`src/rtl/gate_actuator_if.sv`:
```
// Level-crossing barrier drive bundle.
// Permission and limit switches in, motor/lamp/buzzer/status out.
interface gate_actuator_if;
  logic       gate_open;
  logic       lim_up;
  logic       lim_down;
  logic       motor_up;
  logic       motor_down;
  logic       warn_lamp;
  logic       buzzer;
  logic       gate_fault;
  logic [2:0] state;

  modport master (
    output gate_open, lim_up, lim_down,
    input  motor_up, motor_down, warn_lamp,
    input  buzzer, gate_fault, state
  );

  modport slave (
    input  gate_open, lim_up, lim_down,
    output motor_up, motor_down, warn_lamp,
    output buzzer, gate_fault, state
  );
endinterface

```
`src/rtl/gate_actuator.sv`:
```
// Barrier sequencer: warning, lowering, raising, travel timeouts.
// Outputs are registered decodes of the next state and flash phase.
module gate_actuator #(
  parameter int unsigned TICK_DIV   = 500000,
  parameter int unsigned WARN_TICKS = 600,
  parameter int unsigned MOVE_TICKS = 1600,
  parameter int unsigned FLASH_DIV  = 50000000
) (
  input logic            mClk,
  input logic            Reset,
  gate_actuator_if.slave bus
);

  localparam int unsigned TMAX =
    (WARN_TICKS > MOVE_TICKS) ? WARN_TICKS : MOVE_TICKS;
  localparam int PW = (TICK_DIV > 1) ? $clog2(TICK_DIV) : 1;
  localparam int TW = (TMAX > 1) ? $clog2(TMAX) : 1;
  localparam int FW = (FLASH_DIV > 1) ? $clog2(FLASH_DIV) : 1;

  localparam logic [PW-1:0] PRE_LAST  = PW'(TICK_DIV - 1);
  localparam logic [TW-1:0] WARN_LAST = TW'(WARN_TICKS - 1);
  localparam logic [TW-1:0] MOVE_LAST = TW'(MOVE_TICKS - 1);
  localparam logic [FW-1:0] FL_LAST   = FW'(FLASH_DIV - 1);

  typedef enum logic [2:0] {
    S_OPEN   = 3'd0,
    S_WARN   = 3'd1,
    S_LOWER  = 3'd2,
    S_CLOSED = 3'd3,
    S_RAISE  = 3'd4,
    S_FAULT  = 3'd5
  } state_t;

  state_t        state_q, state_d;
  logic          g_q;
  logic          u_s_q, u_q;
  logic          d_s_q, d_q;
  logic [PW-1:0] pre_q, pre_d;
  logic [TW-1:0] tmr_q, tmr_d;
  logic [FW-1:0] fl_q, fl_d;
  logic          ph_q, ph_d;
  logic          tick;
  logic          mup_q, mup_d;
  logic          mdn_q, mdn_d;
  logic          lamp_q, lamp_d;
  logic          buzz_q, buzz_d;
  logic          flt_q, flt_d;

  assign tick = (pre_q == PRE_LAST);

  // Next state: switch conflict, then switches, then permission, then timeout.
  always_comb begin
    state_d = state_q;
    if (u_q && d_q && state_q != S_FAULT) begin
      state_d = S_FAULT;
    end else begin
      case (state_q)
        S_OPEN:   if (!g_q) state_d = S_WARN;
        S_WARN: begin
          if (g_q) state_d = S_RAISE;
          else if (tick && tmr_q == WARN_LAST) state_d = S_LOWER;
        end
        S_LOWER: begin
          if (d_q) state_d = S_CLOSED;
          else if (tick && tmr_q == MOVE_LAST) state_d = S_FAULT;
        end
        S_CLOSED: if (g_q) state_d = S_RAISE;
        S_RAISE: begin
          if (u_q) state_d = S_OPEN;
          else if (!g_q) state_d = S_LOWER;
          else if (tick && tmr_q == MOVE_LAST) state_d = S_FAULT;
        end
        S_FAULT:  state_d = S_FAULT;
        default:  state_d = S_FAULT;
      endcase
    end
  end

  // Tick prescaler and tick timer, both restarted on any state change.
  always_comb begin
    pre_d = pre_q + 1'b1;
    tmr_d = tmr_q;
    if (state_d != state_q) begin
      pre_d = '0;
      tmr_d = '0;
    end else if (tick) begin
      pre_d = '0;
      tmr_d = tmr_q + 1'b1;
    end
  end

  // Free-running flash; restarts lit when a warning begins from OPEN.
  always_comb begin
    fl_d = fl_q + 1'b1;
    ph_d = ph_q;
    if (state_q == S_OPEN && state_d == S_WARN) begin
      fl_d = '0;
      ph_d = 1'b1;
    end else if (fl_q == FL_LAST) begin
      fl_d = '0;
      ph_d = ~ph_q;
    end
  end

  // Moore output decode of the upcoming state and phase.
  always_comb begin
    mup_d  = 1'b0;
    mdn_d  = 1'b0;
    lamp_d = 1'b0;
    buzz_d = 1'b0;
    flt_d  = 1'b0;
    unique case (state_d)
      S_OPEN: ;
      S_WARN: begin
        lamp_d = ph_d;
        buzz_d = 1'b1;
      end
      S_LOWER: begin
        mdn_d  = 1'b1;
        lamp_d = ph_d;
        buzz_d = 1'b1;
      end
      S_CLOSED: lamp_d = ph_d;
      S_RAISE: begin
        mup_d  = 1'b1;
        lamp_d = ph_d;
      end
      default: begin
        flt_d  = 1'b1;
        lamp_d = 1'b1;
        buzz_d = 1'b1;
      end
    endcase
  end

  // State, counters, input conditioning and registered outputs.
  always_ff @(posedge mClk or posedge Reset) begin
    if (Reset) begin
      state_q <= S_WARN;
      g_q     <= 1'b0;
      u_s_q   <= 1'b0;
      u_q     <= 1'b0;
      d_s_q   <= 1'b0;
      d_q     <= 1'b0;
      pre_q   <= '0;
      tmr_q   <= '0;
      fl_q    <= '0;
      ph_q    <= 1'b1;
      mup_q   <= 1'b0;
      mdn_q   <= 1'b0;
      lamp_q  <= 1'b1;
      buzz_q  <= 1'b1;
      flt_q   <= 1'b0;
    end else begin
      state_q <= state_d;
      g_q     <= bus.gate_open;
      u_s_q   <= bus.lim_up;
      u_q     <= u_s_q;
      d_s_q   <= bus.lim_down;
      d_q     <= d_s_q;
      pre_q   <= pre_d;
      tmr_q   <= tmr_d;
      fl_q    <= fl_d;
      ph_q    <= ph_d;
      mup_q   <= mup_d;
      mdn_q   <= mdn_d;
      lamp_q  <= lamp_d;
      buzz_q  <= buzz_d;
      flt_q   <= flt_d;
    end
  end

  assign bus.state      = state_q;
  assign bus.motor_up   = mup_q;
  assign bus.motor_down = mdn_q;
  assign bus.warn_lamp  = lamp_q;
  assign bus.buzzer     = buzz_q;
  assign bus.gate_fault = flt_q;

endmodule
```
`src/flat_wrapper.sv`:
```
// flat-port wrapper written by rule: the top's interface ports become plain ports
module gate_actuator_flat 
#(
  parameter int unsigned TICK_DIV   = 500000,
  parameter int unsigned WARN_TICKS = 600,
  parameter int unsigned MOVE_TICKS = 1600,
  parameter int unsigned FLASH_DIV  = 50000000
)
  (mClk, Reset, bus_gate_open, bus_lim_up, bus_lim_down, bus_motor_up, bus_motor_down, bus_warn_lamp, bus_buzzer, bus_gate_fault, bus_state);
  gate_actuator_if bus_i ();
  input logic mClk;
  input logic Reset;
  input wire logic [$bits(bus_i.gate_open)-1:0] bus_gate_open;
  input wire logic [$bits(bus_i.lim_up)-1:0] bus_lim_up;
  input wire logic [$bits(bus_i.lim_down)-1:0] bus_lim_down;
  output wire logic [$bits(bus_i.motor_up)-1:0] bus_motor_up;
  output wire logic [$bits(bus_i.motor_down)-1:0] bus_motor_down;
  output wire logic [$bits(bus_i.warn_lamp)-1:0] bus_warn_lamp;
  output wire logic [$bits(bus_i.buzzer)-1:0] bus_buzzer;
  output wire logic [$bits(bus_i.gate_fault)-1:0] bus_gate_fault;
  output wire logic [$bits(bus_i.state)-1:0] bus_state;
  assign bus_i.gate_open = bus_gate_open;
  assign bus_i.lim_up = bus_lim_up;
  assign bus_i.lim_down = bus_lim_down;
  assign bus_motor_up = bus_i.motor_up;
  assign bus_motor_down = bus_i.motor_down;
  assign bus_warn_lamp = bus_i.warn_lamp;
  assign bus_buzzer = bus_i.buzzer;
  assign bus_gate_fault = bus_i.gate_fault;
  assign bus_state = bus_i.state;
  gate_actuator #(.TICK_DIV(TICK_DIV), .WARN_TICKS(WARN_TICKS), .MOVE_TICKS(MOVE_TICKS), .FLASH_DIV(FLASH_DIV)) u_core (.mClk(mClk), .Reset(Reset), .bus(bus_i));
endmodule
```
`config.mk`:
```
export PLATFORM = ihp-sg13g2
export DESIGN_NAME = gate_actuator_flat
export DESIGN_NICKNAME = d
export VERILOG_FILES = /design/src/rtl/gate_actuator_if.sv /design/src/rtl/gate_actuator.sv /design/src/flat_wrapper.sv
export SDC_FILE = /design/constraint.sdc
export NUM_CORES = 1
export LEC_CHECK = 0
export BUFFER_PORTS_ARGS = -buffer_cell sg13g2_buf_2
export CAP_MARGIN = 0
export CORE_UTILIZATION = 55
export CTS_CLUSTER_DIAMETER = 150
export DETAILED_ROUTE_END_ITERATION = 8
export PLACE_DENSITY = 0.86
export SYNTH_ARGS = -nofsm -noshare
export SYNTH_HDL_FRONTEND = slang
export SYNTH_SLANG_ARGS = --single-unit
```
`constraint.sdc`:
```
create_clock -name mClk -period 1.5 [get_ports mClk]
set_input_delay 0 -clock mClk [delete_from_list [all_inputs] [get_ports mClk]]
set_output_delay 0 -clock mClk [all_outputs]
set_load 0.03 [all_outputs]
```
==> impl_metrics.env, run 1 <==
export IMPL_outcome="complete, but fails checks"
export IMPL_violations="fanout limit, setup timing"
export IMPL_syn_nets=373
export IMPL_stdcell_count=499
export IMPL_final_cell_area_sq_um=8430
export IMPL_fp_row_count=28
export IMPL_grt_pass1_wl_um=20100
export IMPL_synth_area_leaders="dfrbpq_1 52%, and4_1 8.6%, xnor2_1 6.6%, xor2_1 5.7%, nor2_1 3.5%"
export IMPL_clock_sinks=70
export IMPL_cts_buffers=17
export IMPL_n_tap_cell=0
export IMPL_fin_ws_ns=-0.150
export IMPL_cap_violations=0
export IMPL_vias_per_cell=7.12
export IMPL_synth_area_leader_cell="dfrbpq_1"
export IMPL_crit_fanout=8
export IMPL_design_die_area_sq_um=20800
export IMPL_antenna_found_initial=0
export IMPL_nets=496
export IMPL_synth_warnings=1
export IMPL_overflow=0
export IMPL_grt_pass1_vias=3185
export IMPL_remaining_drc_errors=0
export IMPL_clk_latency_ns=0.34
export IMPL_placed_cell_area_sq_um=7240
export IMPL_gp_congestion=0.475
export IMPL_firstDrtPassIters=4
export IMPL_first_iter_violations=332
export IMPL_portBuffers=12
export IMPL_cts_htree_levels=4
export IMPL_wl_per_cell_um=30.0
export IMPL_post_route_util=0.731
export IMPL_critPathCaptureType="flop"
export IMPL_syn_mean_instance_area_sq_um=17.9
export IMPL_startpoint_type="flop"
export IMPL_cts_path_max_buffers=2
export IMPL_p_leak_nw=269
export IMPL_rsz0062_at_grt="yes"
export IMPL_min_period_ns=1.65
export IMPL_relSlewSlack=0.868
export IMPL_die_w_um=144
export IMPL_min_period_over_period=1.10
export IMPL_fmax_mhz=606
export IMPL_core_area_sq_um=11500
export IMPL_worstPathArrival_ns=1.85
export IMPL_synth_distinct_cells=28
export IMPL_yosysSeqAreaShare=0.521
export IMPL_finalHoldViolCount=0
export IMPL_slew_violations=0
export IMPL_detail_route_antenna_nets=0
export IMPL_area_delta_synth_final_pct=28.2
export IMPL_via_count=3553
export IMPL_crit_required_ns=1.70
export IMPL_io_pins=13
export IMPL_min_path_type="input pin to flop"
export IMPL_finClkSkew_ns=0.00661
export IMPL_setup_violations=59
export IMPL_ys_seq_elements=70
export IMPL_syn_instance_count=368
export IMPL_hpwl_um=8000
export IMPL_drv_fanout=1
export IMPL_syn_area_sq_um=6580
export IMPL_drive_above_1_share=0.212
export IMPL_die_y_um=144
export IMPL_peakVddDrop_uv=7920
export IMPL_p_per_area_nw_per_um2=697
export IMPL_fill_cells=413
export IMPL_setup_worst_path_class="flop to flop"
export IMPL_start_util=0.570
export IMPL_place_inst=446
export IMPL_root_buffer="buf_4"
export IMPL_layout_common_cells="72 x buf_1, 68 x dfrbpq_1, 39 x and4_1"
export IMPL_yosys_area_top_type_share=0.521
export IMPL_grt_usage=0.0832
export IMPL_cts_clk_slew_worst_paths_ns=0.03
export IMPL_antenna_cells=0
export IMPL_drt_wl_total_um=15000
export IMPL_tightest_slew_ns=0.331
export IMPL_final_common_cell="buf_1"
export IMPL_cts_tree="built"
export IMPL_grt_max_degree=17
sequential cells by signal (all words and copies together), names as in the netlist:
register / flops
u_core.bus.motor_down: 1
u_core.fl_q: 26
u_core.ph_q: 1
u_core.bus.state: 3
u_core.bus.gate_fault: 1
u_core.bus.motor_up: 1
u_core.tmr_q: 11
u_core.bus.buzzer: 1
u_core.u_s_q: 1
u_core.pre_q: 19
u_core.g_q: 1
u_core.u_q: 1
u_core.d_s_q: 1
u_core.d_q: 1
u_core.bus.warn_lamp: 1
final timing paths:
kind,start,endpoint,slack (ns),depth (start not counted)
setup / recovery,u_core.pre_q[3],u_core.fl_q[14],-0.15,9
setup reg to reg,u_core.pre_q[3],u_core.fl_q[14],-0.15,9
max in group asynchronous,Reset,u_core.fl_q[6],0.61,5
hold / removal,bus_lim_up,u_core.u_s_q,0.12,2
hold reg to reg,u_core.d_s_q,u_core.d_q,0.20,0
min in group asynchronous,Reset,u_core.bus.state[2],0.30,3
cells by family after synthesis:
kind of cell              share of synthesized area
and+or+nand+nor                               0.280
DFF                                           0.521
xor gates and xnor gates                      0.124
buffers and inverters                        0.0408
AOI/OAI and AO/OA                            0.0287
muxes                                       0.00552
synth_stat cells:
cell type and count:
xor2_1 26, buf_2 4, a22oi_1 2, and3_1 1, xnor2_1 30, or3_1 1, mux2_1 2, nor3_1 14
o21ai_1 5, nand3_1 19, a21oi_1 6, a21o_1 3, nand2b_1 7, nor2b_1 9, buf_1 11, and2_1 5
buf_4 3, or2_1 3, nand4_1 12, nand2_1 27, nand2_2 1, nor2_1 32, a221oi_1 2, and4_1 39
or4_1 3, nor4_1 11, dfrbpq_1 70, inv_1 20
what timing repair did:
item / CTS / global route
setup buffers: 12 / 11
hold buffers: 4 / 0
endpoints found under the setup margin: 58 / 64
resized for setup: 14 / 60
hold endpoints to repair: 5 / 0
pin swaps: 11 / 58
cloned: 0 / 0
power breakdown:
group / switching, mW / internal, mW
registers: 0.0869 / 2.80
clock network: 0.536 / 0.824
logic: 0.890 / 0.747
total: 1.51 / 4.37
routing by layer:
layer	wire [um]	track usage	vias to the layer above	part of all wire
Metal1	-	-	1599	-
Metal2	7530	0.224	1686	0.50
Metal3	5570	0.115	261	0.37
Metal4	1830	0.00833	7	0.12
Metal5	49	0	-	0.0033
stage by stage:
stage          hold WS, ns  power, mW  worst slack, ns  setup TNS [ns]
2_1_floorplan       0.0322       3.60          -0.0693           -2.07
6_report             0.125       5.88           -0.150           -5.64
4_1_cts              0.111       5.42         -0.00864         -0.0796
3_5_place_dp        0.0919       4.00          -0.0821           -2.61
3_3_place_gp        0.0919       3.94          -0.0203          -0.630
5_1_grt              0.105       6.10           -0.267          -11.65
area by class of cell:
class | instances | area, sq um | share of cell area
sequential | 70 | 3430 | 0.407
multi-input combinational | 260 | 3110 | 0.369
inverter | 20 | 112 | 0.0133
timing repair buffer | 122 | 1330 | 0.158
clock inverter | 10 | 54.4 | 0.00646
clock buffer | 17 | 392 | 0.0465
critical path: stages (launching register included):
cell,delay (ns)
dfrbpq_1,0.19
and4_1,0.20
nand4_1,0.12
buf_4,0.12
nor4_2,0.20
a21o_1,0.19
a221oi_1,0.14
buf_2,0.14
buf_8,0.10
nor3_2,0.10
(Power assumes the default switching activity.)
==> inputs of run 2 (changes only) <==
Settings changed: ABC_AREA set to 1, CORE_UTILIZATION 55 to 54, PLACE_DENSITY 0.86 to 0.85.
==> run 2 against run 1 <==
  * The run still ends with fanout limit, setup timing unresolved
  * First-iteration DRC count is 0.60% higher
  * Utilization is 4.4 points higher
  * Sequential power is 1% higher
  * Largest cell class unchanged
  * Largest power group unchanged
==> impl_metrics.env, run 2 <==
export IMPL_setup_worst_path_class="flop to flop"
export IMPL_r2r_start="u_core.pre_q[7]"
export IMPL_io_pins=13
export IMPL_r2r_slack_ns=-0.30
export IMPL_cap_violations=0
export IMPL_post_route_util=0.775
export IMPL_p_leak_nw=227
export IMPL_worstPathArrival_ns=2.00
export IMPL_rsz0062_at_grt="yes"
export IMPL_portBuffers=12
export IMPL_holdWs_ns=0.0718
export IMPL_detail_route_antenna_nets=0
export IMPL_syn_area_sq_um=6010
export IMPL_die_y_um=140
export IMPL_layout_common_cells="109 x buf_1, 68 x dfrbpq_1, 66 x inv_1"
export IMPL_clockPowerShare=0.231
export IMPL_ys_seq_elements=70
export IMPL_yosys_area_top_type_share=0.571
export IMPL_power_total_mw=5.98
export IMPL_p_int_mw=4.42
export IMPL_crit_fanout=7
export IMPL_antenna_cells=0
export IMPL_nets=553
export IMPL_synth_area_leaders="dfrbpq_1 57%, nor2_1 8.5%, nor3_1 8.0%, inv_1 5.6%, nand2_1 5.2%"
export IMPL_p_sw_frac=0.261
export IMPL_design_die_area_sq_um=19700
export IMPL_core_area_sq_um=10700
export IMPL_firstDrtPassIters=4
export IMPL_gp_congestion=0.451
export IMPL_min_period_over_period=1.20
export IMPL_largest_register_ffs=26
export IMPL_via_count=3524
export IMPL_fmax_mhz=555
export IMPL_root_buffer="buf_4"
export IMPL_clk_latency_ns=0.33
export IMPL_antenna_found_initial=0
export IMPL_peakVddDrop_uv=7620
export IMPL_tightest_slew_ns=0.312
export IMPL_violations="fanout limit, setup timing"
export IMPL_placed_cell_area_sq_um=6810
export IMPL_reg2regPathDepth=15
export IMPL_cts_tree="built"
export IMPL_final_cell_area_sq_um=8310
export IMPL_n_tap_cell=0
export IMPL_start_util=0.560
export IMPL_wl_per_cell_um=27.0
export IMPL_pwr_share_seq=0.489
export IMPL_synthFlopType="dfrbpq_1"
export IMPL_slew_violations=0
export IMPL_cts_path_max_buffers=2
export IMPL_fin_ws_ns=-0.301
export IMPL_synth_commonest_cells="70 x dfrbpq_1, 70 x nor2_1, 62 x inv_1, 53 x nor3_1, 43 x nand2_1"
export IMPL_synth_area_leader_cell="dfrbpq_1"
export IMPL_remaining_drc_errors=0
export IMPL_syn_instance_count=385
export IMPL_top_regs="u_core.fl_q (26), u_core.pre_q (19), u_core.tmr_q (11)"
export IMPL_yosysSeqAreaShare=0.571
export IMPL_grt_pass1_wl_um=22100
export IMPL_relSlewSlack=0.876
export IMPL_hpwl_um=7480
export IMPL_min_path_type="input pin to asynchronous set/reset pin"
export IMPL_first_iter_violations=334
export IMPL_synth_distinct_cells=22
export IMPL_r2r_end="u_core.pre_q[17]"
export IMPL_cp_slowest_cell="dfrbpq_1"
export IMPL_overflow=0
export IMPL_p_per_area_nw_per_um2=720
export IMPL_min_period_ns=1.80
export IMPL_cp_slowest_stage_delay_ns=0.20
export IMPL_crit_required_ns=1.70
export IMPL_critPathCaptureType="flop"
export IMPL_outcome="complete, but fails checks"
export IMPL_crit_chain="inv_1, nand2_1, nor3_2, nand2_2, nor2_2, nand4_1, nor2_1, nor2b_1, nor2_2, nand2_2, xnor2_1, nand4_1, buf_4, buf_1, nor3_2"
export IMPL_drv_fanout=1
export IMPL_wl_metal2_um=8330
export IMPL_wl_metal4_um=1870
export IMPL_fill_cells=357
export IMPL_finClkSkew_ns=0.00645
export IMPL_grt_usage=0.0998
export IMPL_p_comb_frac=0.280
export IMPL_cts_clk_slew_worst_paths_ns=0.04
export IMPL_vias_per_cell=6.34
export IMPL_startpoint_type="flop"
export IMPL_drive_above_1_share=0.297
export IMPL_syn_nets=390
export IMPL_die_w_um=140
export IMPL_dr_wl_metal3_um=4800
export IMPL_p_switching_mw=1.56
export IMPL_grt_pass1_vias=3277
export IMPL_drt_wl_total_um=15000
export IMPL_syn_mean_instance_area_sq_um=15.6
export IMPL_regMostFlops="u_core.fl_q"
export IMPL_area_delta_synth_final_pct=38.4
export IMPL_finalHoldViolCount=0
export IMPL_synth_warnings=1
export IMPL_final_common_cell="buf_1"
export IMPL_grt_max_degree=17
export IMPL_cts_buffers=17
export IMPL_clock_sinks=70
export IMPL_fp_row_count=27
export IMPL_setup_violations=61
export IMPL_cts_htree_levels=4
==> run 2: cell count changes after synthesis, moves of 6 or more <==
cell,before,now
xnor2_1,30,5
inv_1,20,62
buf_1,11,5
nor2_1,32,70
nand2_1,27,43
nand2_2,1,7
xor2_1,26,0
nor3_1,14,53
nor3_2,0,10
and4_1,39,0
nor4_1,11,5
==> run 2: layer usage <==
layer,GRT usage,vias up,part of all wire
Metal1,-,1633,-
Metal2,0.299,1616,0.55
Metal3,0.114,269,0.32
Metal4,0.0113,6,0.12
Metal5,0,-,0.0021
==> run 2: cell type report <==
class / instances / area (sq um) / share of cell area
clock inverter: 10 / 54.4 / 0.00655
multi-input combinational: 247 / 2640 / 0.318
inverter: 63 / 356 / 0.0428
clock buffer: 17 / 392 / 0.0471
sequential: 70 / 3430 / 0.413
timing repair buffer: 149 / 1440 / 0.173
==> run 2: kinds of logic after synthesis <==
kind of cell           synth area share
AND/OR/NAND/NOR                   0.332
buffers and inverters            0.0634
flip-flops                        0.571
AO/OA/AOI/OAI                    0.0214
XOR/XNOR                         0.0121
==> run 2: worst max-delay path by stage <==
stage	cells after the start	slack, ns	to	from
after floorplan	11	-0.12	u_core.fl_q[25]	u_core.fl_q[0]
after global placement	15	-0.11	u_core.pre_q[9]	u_core.pre_q[6]
after detailed placement	14	-0.18	u_core.pre_q[9]	u_core.pre_q[6]
after CTS	11	-0.14	u_core.fl_q[25]	u_core.fl_q[0]
after global routing	15	-0.45	u_core.pre_q[17]	u_core.pre_q[1]
final	15	-0.30	u_core.pre_q[17]	u_core.pre_q[7]
==> run 2: worst max-delay path: cells and delay by family (launching register included) <==
family                    cells  cell delay [ns]
and+or+nand+nor              11             1.05
DFF                           1             0.20
xor gates and xnor gates      1             0.15
buffers and inverters         3             0.26
==> run 2: timing repair <==
item / CTS / global route
hold buffers: 3 / 0
endpoints found under the setup margin: 63 / 64
endpoints found under the hold margin: 3 / 0
pin swaps: 13 / 13
setup buffers: 40 / 12
resized for setup: 78 / 29
==> run 2: power groups by stage <==
stage          combinational [mW]  sequential, mW  clock, mW
2_1_floorplan               0.538            2.96          0
3_3_place_gp                 1.02            2.93          0
3_5_place_dp                 1.07            2.93          0
4_1_cts                      1.39            2.91       1.36
5_1_grt                      1.79            2.94       1.45
6_report                     1.68            2.92       1.38
==> run 2: stage by stage <==
step | setup TNS [ns] | setup WS, ns | std cells
6_report | -13.99 | -0.301 | 556
5_1_grt | -21.63 | -0.452 | 556
4_1_cts | -4.00 | -0.141 | 550
3_5_place_dp | -7.72 | -0.178 | 482
3_3_place_gp | -3.69 | -0.109 | 482
2_1_floorplan | -0.760 | -0.125 | 385
==> inputs of run 3 (changes only) <==
Settings changed: PLACE_DENSITY 0.85 to unset, PLACE_DENSITY_LB_ADDON set to 0.25.
==> run 3 against run 2 <==
  * The flow still finishes with violations (fanout limit, setup timing)
  * Routed wire length down 18%
  * Global-route usage down 1.8 points
  * Utilization up 1.1 points
  * Sequential share of layout area is 0.56 points lower
  * Largest power group unchanged
  * Register-to-register slack better by 0.05 ns
  * Total power rose by 2.5%
==> impl_metrics.env, run 3 (same netlist as run 2, synthesis figures left out) <==
export IMPL_clk_latency_ns=0.33
export IMPL_startpoint_type="flop"
export IMPL_final_common_cell="buf_1"
export IMPL_outcome="complete, but fails checks"
export IMPL_die_w_um=140
export IMPL_fp_row_count=27
export IMPL_critPathCaptureType="flop"
export IMPL_clock_sinks=70
export IMPL_antenna_found_initial=0
export IMPL_n_tap_cell=0
export IMPL_first_iter_violations=312
export IMPL_crit_chain="inv_1, nor3_2, nand2_1, nor2_2, nand4_1, buf_2, nand2_1, a21oi_1, nand2_2, buf_1, buf_2, inv_4, nor3_2, buf_2, buf_8, nor3_2"
export IMPL_r2r_slack_ns=-0.26
export IMPL_via_count=3206
export IMPL_die_y_um=140
export IMPL_regMostFlops="u_core.fl_q"
export IMPL_grt_pass1_vias=3067
export IMPL_grt_max_degree=17
export IMPL_io_pins=13
export IMPL_layout_common_cells="107 x buf_1, 67 x dfrbpq_1, 66 x inv_1"
export IMPL_gp_congestion=0.448
export IMPL_worstPathArrival_ns=1.97
export IMPL_cts_clk_slew_worst_paths_ns=0.03
export IMPL_fin_ws_ns=-0.255
export IMPL_top_regs="u_core.fl_q (26), u_core.pre_q (19), u_core.tmr_q (11)"
export IMPL_p_int_mw=4.63
export IMPL_regArea_sq_um=3430
export IMPL_p_per_area_nw_per_um2=727
export IMPL_cap_violations=0
export IMPL_tightest_slew_ns=0.268
export IMPL_finalHoldViolCount=0
export IMPL_drive_above_1_share=0.312
export IMPL_crit_fanout=8
export IMPL_wl_metal4_um=736
export IMPL_p_sw_frac=0.245
export IMPL_fmax_mhz=570
export IMPL_overflow=0
export IMPL_setup_worst_path_class="flop to flop"
export IMPL_min_period_ns=1.76
export IMPL_antenna_cells=0
export IMPL_cts_tree="built"
export IMPL_peakVddDrop_uv=10200
export IMPL_remaining_drc_errors=0
export IMPL_p_switching_mw=1.50
export IMPL_violations="fanout limit, setup timing"
export IMPL_relSlewSlack=0.893
export IMPL_final_cell_area_sq_um=8430
export IMPL_p_leak_nw=213
export IMPL_portBuffers=12
export IMPL_wl_metal2_um=7180
export IMPL_cp_slowest_cell="dfrbpq_1"
export IMPL_crit_family="simple AND/OR/NAND/NOR gates"
export IMPL_dp_slack_ns=-0.183
export IMPL_hpwl_um=7070
export IMPL_fill_cells=397
export IMPL_nets=558
export IMPL_start_util=0.560
export IMPL_vias_per_cell=5.71
export IMPL_crit_required_ns=1.71
export IMPL_cts_path_max_buffers=2
export IMPL_setup_violations=61
export IMPL_rsz0062_at_grt="yes"
export IMPL_r2r_start="u_core.pre_q[16]"
export IMPL_cts_htree_levels=4
export IMPL_detail_route_antenna_nets=0
export IMPL_drt_wl_total_um=12300
export IMPL_finClkSkew_ns=0.00520
export IMPL_grt_pass1_wl_um=18500
export IMPL_reg2regPathDepth=16
export IMPL_r2r_end="u_core.fl_q[16]"
export IMPL_area_delta_synth_final_pct=40.4
export IMPL_wl_per_cell_um=22.0
export IMPL_multiInputGateArea_sq_um=2660
export IMPL_clockPowerShare=0.219
export IMPL_core_area_sq_um=10700
export IMPL_design_die_area_sq_um=19700
export IMPL_slew_violations=0
export IMPL_cp_slowest_stage_delay_ns=0.18
export IMPL_critPathBufInv=7
export IMPL_pwr_share_seq=0.477
export IMPL_placed_cell_area_sq_um=6760
export IMPL_firstDrtPassIters=4
export IMPL_root_buffer="buf_4"
export IMPL_min_path_type="input pin to asynchronous set/reset pin"
export IMPL_largest_register_ffs=26
export IMPL_min_period_over_period=1.17
export IMPL_dr_wl_metal3_um=4430
export IMPL_drv_fanout=1
export IMPL_cts_buffers=17
export IMPL_p_comb_frac=0.304
export IMPL_grt_usage=0.0818
==> run 3: per-layer routing <==
metal   share of wire  GRT usage
Metal2           0.58      0.233
Metal3           0.36      0.108
Metal4          0.060    0.00212
Metal5              0          0
==> run 3: worst max-delay path by stage <==
stage                     startpoint          endpoint  slack [ns]  cells past startpoint
floorplan             u_core.fl_q[0]   u_core.fl_q[25]       -0.12                     11
CTS                  u_core.pre_q[1]  u_core.pre_q[18]       -0.13                     15
finish              u_core.pre_q[16]   u_core.fl_q[16]       -0.26                     16
global placement    u_core.pre_q[18]   u_core.fl_q[20]       -0.10                     15
global route        u_core.pre_q[16]   u_core.fl_q[14]       -0.39                     17
detailed placement  u_core.pre_q[18]   u_core.fl_q[12]       -0.18                     15
==> run 3: repair_timing <==
| action | in CTS | in global routing |
|---|---|---|
| endpoints found under the hold margin | 3 | 0 |
| pin swaps | 14 | 26 |
| endpoints found under the setup margin | 60 | 63 |
| setup buffers | 46 | 13 |
| gates resized for setup | 61 | 67 |
| hold buffers | 3 | 0 |
==> run 3: metrics by stage <==
step           hold slack, ns  utilization  power [mW]  setup TNS [ns]  instances
6_report               0.0572        0.786        6.13          -13.23        561
5_1_grt                0.0553        0.786        6.37          -21.08        561
4_1_cts                0.0499        0.740        5.68           -5.01        552
3_5_place_dp           0.0926        0.630        3.95           -8.03        476
3_3_place_gp           0.0916        0.630        3.91           -3.43        476
2_1_floorplan          0.0322            -        3.50          -0.760        385
==> run 3: area by class of cell <==
cell class | instances | share of cell area
clock buffer | 17 | 0.0465
sequential | 70 | 0.407
timing repair buffer | 154 | 0.181
inverter | 63 | 0.0439
multi-input combinational | 247 | 0.315
clock inverter | 10 | 0.00645
==> run 3: power groups by stage <==
stage          Sequential (mW)  Combinational [mW]  Clock [mW]
2_1_floorplan             2.96               0.538           0
3_3_place_gp              2.93               0.986           0
3_5_place_dp              2.94                1.02           0
4_1_cts                   2.91                1.41        1.36
5_1_grt                   2.95                1.98        1.44
6_report                  2.93                1.86        1.34
